===== src/rtl/hex_disp_pkg.sv =====
// hex_disp_pkg: shared types and helpers for the hex display arbiter.
package hex_disp_pkg;
  typedef enum logic {IDLE, SHOW} state_e;
  localparam int DISP_W = 12;
  function automatic logic [2:0] mod_inc(input logic [2:0] v, input int n);
    return (int'(v) >= n - 1) ? 3'd0 : v + 3'd1;
  endfunction
endpackage


===== src/rtl/rr_pick.sv =====
// rr_pick: combinational round-robin picker, search starts one past last_grant.
module rr_pick
  import hex_disp_pkg::*;
#(
  parameter int N_REQ = 4
) (
  input  logic [N_REQ-1:0] req_valid,
  input  logic [2:0]       last_grant,
  output logic             any_valid,
  output logic [2:0]       winner
);
  logic [7:0] v;
  logic [2:0] c;
  logic       found;
  always_comb begin
    v = 8'(req_valid);
    winner = '0;
    found = 1'b0;
    c = mod_inc(last_grant, N_REQ);
    for (int k = 0; k < N_REQ; k++) begin
      if (!found && v[c]) begin
        winner = c;
        found = 1'b1;
      end
      c = mod_inc(c, N_REQ);
    end
  end
  assign any_valid = |req_valid;
endmodule


===== src/rtl/hex_display_arbiter.sv =====
// hex_display_arbiter: round-robin sharing of the 3-digit hex display,
// each granted value held for HOLD_CYCLES before the next grant.
module hex_display_arbiter
  import hex_disp_pkg::*;
#(
  parameter int N_REQ       = 4,
  parameter int HOLD_CYCLES = 50_000_000
) (
  input  logic                    CLK,
  input  logic                    RST_N,
  input  logic [N_REQ-1:0]        req_valid,
  input  logic [N_REQ*DISP_W-1:0] req_data,
  output logic [N_REQ-1:0]        req_ready,
  output logic [DISP_W-1:0]       byte_data_send,
  output logic [2:0]              src_idx,
  output logic                    busy
);
  localparam int CW = $clog2(HOLD_CYCLES + 1);
  state_e              state_q;
  logic [CW-1:0]       cnt_q;
  logic [DISP_W-1:0]   data_q, data_d;
  logic [2:0]          idx_q, last_q, winner;
  logic [N_REQ-1:0]    ready_q;
  logic                any_valid, grant;
  rr_pick #(.N_REQ(N_REQ)) u_pick (
    .req_valid (req_valid),
    .last_grant(last_q),
    .any_valid (any_valid),
    .winner    (winner)
  );
  // Expiry and a fresh grant share one edge, so back-to-back grants never pass through IDLE.
  assign grant  = any_valid && (state_q == IDLE || cnt_q == '0);
  assign data_d = req_data[int'(winner)*DISP_W +: DISP_W];
  always_ff @(posedge CLK or negedge RST_N) begin
    if (!RST_N) begin
      state_q <= IDLE;
      cnt_q   <= '0;
      data_q  <= '0;
      idx_q   <= '0;
      last_q  <= 3'(N_REQ - 1);
      ready_q <= '0;
    end else begin
      ready_q <= '0;
      if (grant) begin
        state_q <= SHOW;
        cnt_q   <= CW'(HOLD_CYCLES - 1);
        data_q  <= data_d;
        idx_q   <= winner;
        last_q  <= winner;
        ready_q <= N_REQ'(1) << winner;
      end else if (state_q == SHOW) begin
        if (cnt_q == '0) state_q <= IDLE;
        else cnt_q <= cnt_q - 1'b1;
      end
    end
  end
  assign req_ready      = ready_q;
  assign byte_data_send = data_q;
  assign src_idx        = idx_q;
  assign busy           = (state_q == SHOW);
endmodule


===== config.mk =====
export PLATFORM = ihp-sg13g2
export DESIGN_NAME = hex_display_arbiter
export DESIGN_NICKNAME = d
export VERILOG_FILES = /design/src/rtl/hex_disp_pkg.sv /design/src/rtl/rr_pick.sv /design/src/rtl/hex_display_arbiter.sv
export SDC_FILE = /design/constraint.sdc
export NUM_CORES = 1
export LEC_CHECK = 0
export ABC_AREA = 1
export ABC_CLOCK_PERIOD_IN_PS = 1600
export BUFFER_PORTS_ARGS = -buffer_cell sg13g2_buf_2
export CAP_MARGIN = 10
export CORE_MARGIN = 20
export CORE_UTILIZATION = 50
export CTS_BUF_LIST = sg13g2_buf_2
export DETAILED_ROUTE_END_ITERATION = 16
export GPL_TIMING_DRIVEN = 0
export MAX_ROUTING_LAYER = Metal4
export PLACE_DENSITY = 0.79
export SKIP_LAST_GASP = 1
export SLEW_MARGIN = 20
export SYNTH_ARGS = -nofsm -noshare
export SYNTH_HDL_FRONTEND = slang
export SYNTH_SLANG_ARGS = --single-unit

===== constraint.sdc =====
create_clock -name CLK -period 1.6 [get_ports CLK]
set_input_delay 0.08 -clock CLK [delete_from_list [all_inputs] [get_ports CLK]]
set_output_delay 0.08 -clock CLK [all_outputs]
set_load 0.01 [all_outputs]

Word-level counts from Yosys, hierarchy flattened
Cells that the tools add are included.
- word-level logic and storage cells: 62
- bits of input ports: 54
- bits in registers: 49
- output and inout port bits: 20
- add/sub/neg operators: 5
- shift-type cells: 2
- reduce and logical (&&, ||, !) cells: 12
- bitwise gates (word level): 1
- multiplexer cells: 26
- multiply operators: 1
- order comparisons: 8
- equality and inequality tests: 1
- operator list (operator ; count):
    $mux 26 ; 3
    $shiftx 48x8->12 ; 1
    $logic_not 26->1 ; 1
    $sub 26x1->26 const B ; 1
    $mux 3 ; 8
    $lt 3x4->1 const B ; 4
    $add 3x1->3 const B ; 4
    $bmux 1 s3 ; 4
    $ge 3x2->1 const B ; 4
    $mux 1 ; 10
    $mul 3x2->5 const B ; 1
    $logic_and 1x1->1 ; 4
    $mux 4 ; 1
    $reduce_or 4->1 ; 1
    $shl 1x3->4 const A ; 1
    $logic_not 1->1 ; 3
    $ne 2x2->1 const B ; 1
    $reduce_and 2->1 ; 1
    $reduce_bool 2->1 ; 1
    $logic_or 1x1->1 ; 1
    $not 1->1 ; 1

Depth between registers and ports, before layout
Gate-level depths: netlist (run 1).
- depth in word-level cells: 16
- depth in mapped cells: 15

Cells and area by module
A second synthesis (run 1) with hierarchy kept.
- cell total of the unflattened synthesis: 373
- area, all modules: 5092.3 µm²
- by module, submodules not included (module ; cells each ; instances ; area each (µm²)):
    hex_display_arbiter ; 318 ; 1 ; 4611.5
    rr_pick ; 55 ; 1 ; 480.8

Worst setup path before layout (run 1)
OpenSTA, ideal clock, no wires.
- path type: reg2reg
- start point: register cnt_q[0]
- end point: register cnt_q[11]
- arrival: 1.409 ns
- data required time: 1.480 ns
- slack: 0.072 ns
- stages on the path, launching flop included: 12
- setup time: 0.120 ns
- path through: dfrbpq_1 -> nor2_2 -> nand3_1 -> nor3_2 -> nand4_1 -> nor3_2 -> nand4_1 -> nand2_1 -> buf_4 -> buf_2 -> nand3_1 -> nand3_1
- word-level cells in the longest chain between the ends: 5
- elaborated cells on any way between the ends: 10
- ends and longest elaborated chain (element ; line ; RTL):
    start, declared ; hex_display_arbiter.sv:20 ; logic [CW-1:0] cnt_q;
    start signal, assigned ; hex_display_arbiter.sv:46 ; cnt_q <= CW'(HOLD_CYCLES - 1);
    start signal, assigned ; hex_display_arbiter.sv:53 ; else cnt_q <= cnt_q - 1'b1;
    branches (longest 5 deep; another with $sub 26x1->26) ; - ;
Several ways; the timed one is not identified. The select of a mux whose other input is x is not followed.
A chain may end at the register's enable or synchronous reset.

Worst setup path in the final report (run 1)
- start point: register cnt_q[9]
- end point: register cnt_q[19]
The elaborated chain is that of the path after synthesis.

==> results of run 1 <==
-- state kept, by name (all words and copies together), names as in the netlist --
signal and cells:
cnt_q 26, byte_data_send 12, req_ready 4, last_q 2, src_idx 2, busy 1
-- area by class of cell --
| class | count | share of cell area |
|---|---|---|
| multi-input combinational | 297 | 0.369 |
| sequential | 47 | 0.311 |
| timing repair buffer | 155 | 0.234 |
| buffer | 13 | 0.0498 |
| inverter | 24 | 0.0234 |
| clock buffer | 9 | 0.0110 |
| tie | 1 | 0.000977 |
| clock inverter | 1 | 0.000733 |
-- path summary, 6_finish.rpt --
path | from | endpoint | slack, ns | cells after the start
max in group asynchronous | RST_N | src_idx[1]$_DFFE_PN0P_ | 0.91 | 4
worst max register to register | cnt_q[9]$_DFFE_PN0P_ | cnt_q[19]$_DFFE_PN0P_ | -0.25 | 16
min in group asynchronous | RST_N | cnt_q[6]$_DFFE_PN0P_ | 0.15 | 2
worst max-delay path | cnt_q[9]$_DFFE_PN0P_ | cnt_q[19]$_DFFE_PN0P_ | -0.25 | 16
worst min register to register | byte_data_send[10]$_DFFE_PN0P_ | byte_data_send[10]$_DFFE_PN0P_ | 0.30 | 2
worst min-delay path | req_valid[1] | cnt_q[11]$_DFFE_PN0P_ | 0.12 | 4
-- power breakdown --
group	switching, W	internal, W	total [W]
clock	0.000269	0.000114	0.000383
sequential	0	0.00150	0.00150
combinational	0.0000970	0.000117	0.000214
-- worst max-delay path: stages (launching register included) --
cell and delay [ns]:
dfrbpq_1 0.25, nor2_1 0.10, nand2_1 0.09, nor3_2 0.16, nand4_1 0.12, buf_2 0.11, buf_1 0.08, buf_1 0.08
buf_1 0.06, buf_1 0.07, buf_1 0.08, buf_1 0.07, buf_1 0.08, nor2_2 0.10, nand2_1 0.11, a21oi_2 0.09
a21oi_1 0.08
-- through the flow --
stage               total power [W]  TNS [ns]  worst slack, ns  area (µm²)
detailed placement          0.00169    -24.25           -0.650        5890
finish                      0.00210     -5.91           -0.255        7430
floorplan                   0.00161         0           0.0716        5070
global route                0.00215    -10.27           -0.331        7430
CTS                         0.00203     -2.21          -0.0716        6870
global placement            0.00167    -11.76           -0.296        5730
-- cells in the final DEF (no fill, tap or decap), drive strengths merged, types with 3 or more instances in the layout --
cell | Yosys | layout
a22oi | 3 | 3
nor4 | 3 | 3
dfrbpq | 47 | 47
xnor2 | 6 | 6
o21ai | 29 | 29
nand2 | 98 | 98
buf | 14 | 177
nand3 | 8 | 8
inv | 24 | 25
nor2b | 51 | 51
nor2 | 64 | 64
nand2b | 10 | 10
nor3 | 4 | 4
a21oi | 14 | 14
-- kinds of logic after synthesis --
kind of cell / synth area share
compound gates: 0.0858
xor+xnor: 0.0229
buf+inv: 0.0554
flops: 0.454
other cells: 0.00143
simple gates: 0.381
-- per-layer routing --
layer | share of wire | vias to the layer above | global-route usage
Metal1 | - | 1566 | -
Metal2 | 0.51 | 1507 | 0.249
Metal3 | 0.38 | 240 | 0.129
Metal4 | 0.11 | 0 | 0.00332
Metal5 | 0 | - | -
-- repair_timing --
action	in CTS	in global routing
setup buffers	56	22
pin swaps	20	25
resized for setup	80	77
endpoints found under the setup margin	47	47
==> flow_summary.ini, run 1 <==
[run_status]
status = complete, but fails checks
violations = setup timing

[hold_path]
hold_class = in2reg

[placed_design]
gp_congestion = 0.733
placed_cells = 477
dpl.hpwl_um = 8830
portBuffers = 72

[detailed_routing]
wl_metal4_um = 1630
drc = 0
metal3_length_um = 5780
wl_um = 15200
drtPass1Iterations = 5
vias = 3313
viasPerCell = 6.06
metal2_length_um = 7790
antenna_left = 0
post_drt_wl_per_cell_um = 27.8
dr.first_iter.drc_count = 357

[die]
core_area_um2 = 9480
row_count = 25
die_area_um2 = 19800
n_tap_cell = 0
initial_utilization = 0.535
die_w_um = 141
die_h_um = 141
ios = 74

[grt]
grtUsageTotal = 0.127
grt_max_degree = 9
grt_pass1_vias = 3047
grt_overflow = 0
grt_first_pass_wirelength_um = 20200
antenna_found_initial = 0

[clocking]
clkSinkCount = 47
clk_path_buf_depth = 2
htreeDepth = 3
postCtsHoldBufs = 0
clk_pin_slew_ns = 0.08
cts-root-buf = buf_2
clk_latency_ns = 0.27
cts_tree = done
cts_buffers = 9

[pwr]
powerDensity_nw_per_um2 = 282
leakage_nw = 204
ir_drop_mv = 2.44

[timing]
setup_violations = 46
max_slew_margin = 0.856
worst_slew_pin_slew_ns = 0.362
max_freq_ghz = 0.539
final_max_slew_viol_count = 0
fin_worst_skew_ns = 0.0170
timing.final.ws_setup_ns = -0.255
period_needed_ns = 1.85
drv_fanout = 0
fin_hold_ws_ns = 0.119
timing.final.crit_share = 1.16
rsz0062_at_grt = yes
finalHoldViolations = 0

[finish]
multi_input_area_um2 = 2740
fillers = 357
final_util = 0.784
n_antenna_cell = 0
fin_cells = 547
nNetsFinal = 602
drive_above_1_share = 0.367
register_area_um2 = 2310
areaGrowthSynthToFinish_pct = 46.4

[synth]
syn_nets = 437
synth.avg_cell_area_um2 = 13.3
synth_seq_cells = 47
yosysUniqueCellTypes = 27
syn_inst = 383
ys_top_cells_by_area = dfrbpq_1 45%, nand2_1 14%, nor2b_1 9.1%, nor2_1 9.0%, o21ai_1 5.2%
yosysSeqAreaShare = 0.454
synth_top_area_frac = 0.454
synth_most_common_cell = nand2_1
synth_flop_cell = dfrbpq_1
synth_common_cells = 97 x nand2_1, 63 x nor2_1, 51 x nor2b_1, 47 x dfrbpq_1, 29 x o21ai_1
ys_warn_count = 1
syn_area_um2 = 5070
synth.largest_area_cell = dfrbpq_1

[job]
maxCapViolCount = 0

[setup_path]
cp_data_arrival_time_ns = 2.02
startpoint_type = flop
end_kind = flop
cp.required_ns = 1.76
crit_type = reg2reg
critical_path_peak_fanout = 3
Power figures use the tool's default switching activity.
==> run 2: changes to the inputs <==
Settings changed: CORE_ASPECT_RATIO set to 0.8.
==> run 2 against run 1 <==
Effect of this change: the flow still finishes with violations (setup timing); critical path depth down 3; sequential power barely moved; global-route usage is 0.40 points higher; combinational power down 8%; register-to-register slack gained 0.03 ns; fmax up 1.4%; die area is 0.25% higher.
==> flow_summary.ini, run 2 (same netlist as run 1, synthesis figures left out) <==
[setup_path]
worst_path_largest_cell_delay_ns = 0.22
end_kind = flop
startpoint_type = flop
cp_common_cell = nand2_1
critPathSlowestCell = dfrbpq_2
cp.required_ns = 1.75
critical_path_peak_fanout = 8
crit_type = reg2reg
cp_data_arrival_time_ns = 1.98
cp_cell_sequence = nor2_2 > nand3_1 > nor3_2 > nand4_1 > nor3_2 > nand4_1 > nand2_2 > nand2_1 > buf_2 > buf_4 > inv_4 > nand2_1 > nand2_1

[timing]
timing.final.crit_share = 1.14
tns_ns = -8.48
period_needed_ns = 1.83
timing.final.ws_setup_ns = -0.228
max_freq_ghz = 0.547
fin_hold_ws_ns = 0.131
finalHoldViolations = 0
setup_violations = 47
worst_slew_pin_slew_ns = 0.408
rsz0062_at_grt = yes
max_slew_margin = 0.837
drv_fanout = 0
final_max_slew_viol_count = 0
fin_worst_skew_ns = 0.0142

[detailed_routing]
vias = 3503
antenna_left = 0
drtPass1Iterations = 5
dr.first_iter.drc_count = 353
post_drt_wl_per_cell_um = 28.5
wl_um = 15900
viasPerCell = 6.28
drc = 0

[grt]
grt_first_pass_wirelength_um = 21400
grt_max_degree = 9
grt_pass1_vias = 3105
grt_overflow = 0
antenna_found_initial = 0
grtUsageTotal = 0.131

[die]
n_tap_cell = 0
core_area_um2 = 9770
initial_utilization = 0.520
die_area_um2 = 19900
ios = 74
die_w_um = 153
die_h_um = 130
row_count = 23

[placed_design]
placed_cells = 478
portBuffers = 72
dpl.hpwl_um = 8880
pre_cts_slack_ns = -0.621
gp_congestion = 0.676

[pwr]
p_int_w = 0.00172
ir_drop_mv = 4.17
p_clk_frac = 0.181
leakage_nw = 217
power.combinational.fraction = 0.095
swShare = 0.172
p_switching_w = 0.000356
seq_power_share = 0.724
powerDensity_nw_per_um2 = 280

[finish]
largest_register = cnt_q
final_common_cell = buf_2
n_antenna_cell = 0
largest_reg_flops = 26
final_cell_mix = 89 x buf_2, 71 x nand2_1, 70 x buf_1
fin_cells = 558
areaGrowthSynthToFinish_pct = 45.8
nNetsFinal = 613
final_util = 0.758
drive_above_1_share = 0.315
fillers = 393

[job]
maxCapViolCount = 0

[clocking]
clk_path_buf_depth = 2
clk_pin_slew_ns = 0.07
cts_tree = done
clk_latency_ns = 0.27
cts-root-buf = buf_2
clkSinkCount = 47
postCtsHoldBufs = 0
cts_buffers = 9
htreeDepth = 3

[run_status]
violations = setup timing
status = complete, but fails checks

[hold_path]
hold_class = in2async
run 2: changes by cell type in the layout (fill, tap and decap cells not counted), sizes merged:
cell,delta
buf,+11
run 2: final timing paths:
check / from / endpoint / slack (ns) / cells past startpoint
min in group CLK: req_data[0] / byte_data_send[0]$_DFFE_PN0P_ / 0.14 / 6
setup reg to reg: cnt_q[0]$_DFFE_PN0P_ / cnt_q[17]$_DFFE_PN0P_ / -0.23 / 13
hold / removal: RST_N / cnt_q[19]$_DFFE_PN0P_ / 0.13 / 2
hold reg to reg: byte_data_send[10]$_DFFE_PN0P_ / byte_data_send[10]$_DFFE_PN0P_ / 0.30 / 2
setup / recovery: cnt_q[0]$_DFFE_PN0P_ / cnt_q[17]$_DFFE_PN0P_ / -0.23 / 13
max in group asynchronous: RST_N / cnt_q[12]$_DFFE_PN0P_ / 1.11 / 3
run 2: power groups by stage:
stage               logic [W]  clock network, W  registers (W)
CTS                  0.000180          0.000357        0.00150
detailed placement   0.000155                 0        0.00153
global placement     0.000142                 0        0.00153
floorplan           0.0000756                 0        0.00153
global route         0.000214          0.000411        0.00150
finish               0.000197          0.000375        0.00150
run 2: layer usage:
metal   wire [µm]  vias up  GRT usage
Metal1          -     1591          -
Metal2       8060     1586      0.267
Metal3       5540      326      0.121
Metal4       2290        0    0.00890
Metal5          0        -          -
run 2: what timing repair did:
item / 4_1_cts / 5_1_grt
setup endpoints to repair: 47 / 47
pin swaps: 28 / 22
setup buffers: 69 / 12
resized for setup: 100 / 31
run 2: metrics by stage:
stage | cell area, µm² | power (W)
3_5_place_dp | 5890 | 0.00169
2_1_floorplan | 5070 | 0.00161
4_1_cts | 7160 | 0.00204
5_1_grt | 7400 | 0.00212
3_3_place_gp | 5730 | 0.00167
6_report | 7400 | 0.00207
run 2: area by class of cell:
cell class,count,area [µm²],area share
clock buffer,9,81.6,0.0110
buffer,12,347,0.0468
tie,1,7.26,0.000981
inverter,24,180,0.0243
sequential,47,2310,0.312
timing repair buffer,167,1810,0.244
multi-input combinational,297,2660,0.359
clock inverter,1,5.44,0.000735
run 2: worst max-delay path: cells and delay by family (launching register included):
kind,cells,cell delay [ns]
buf+inv,3,0.28
flops,1,0.22
simple gates,10,1.22
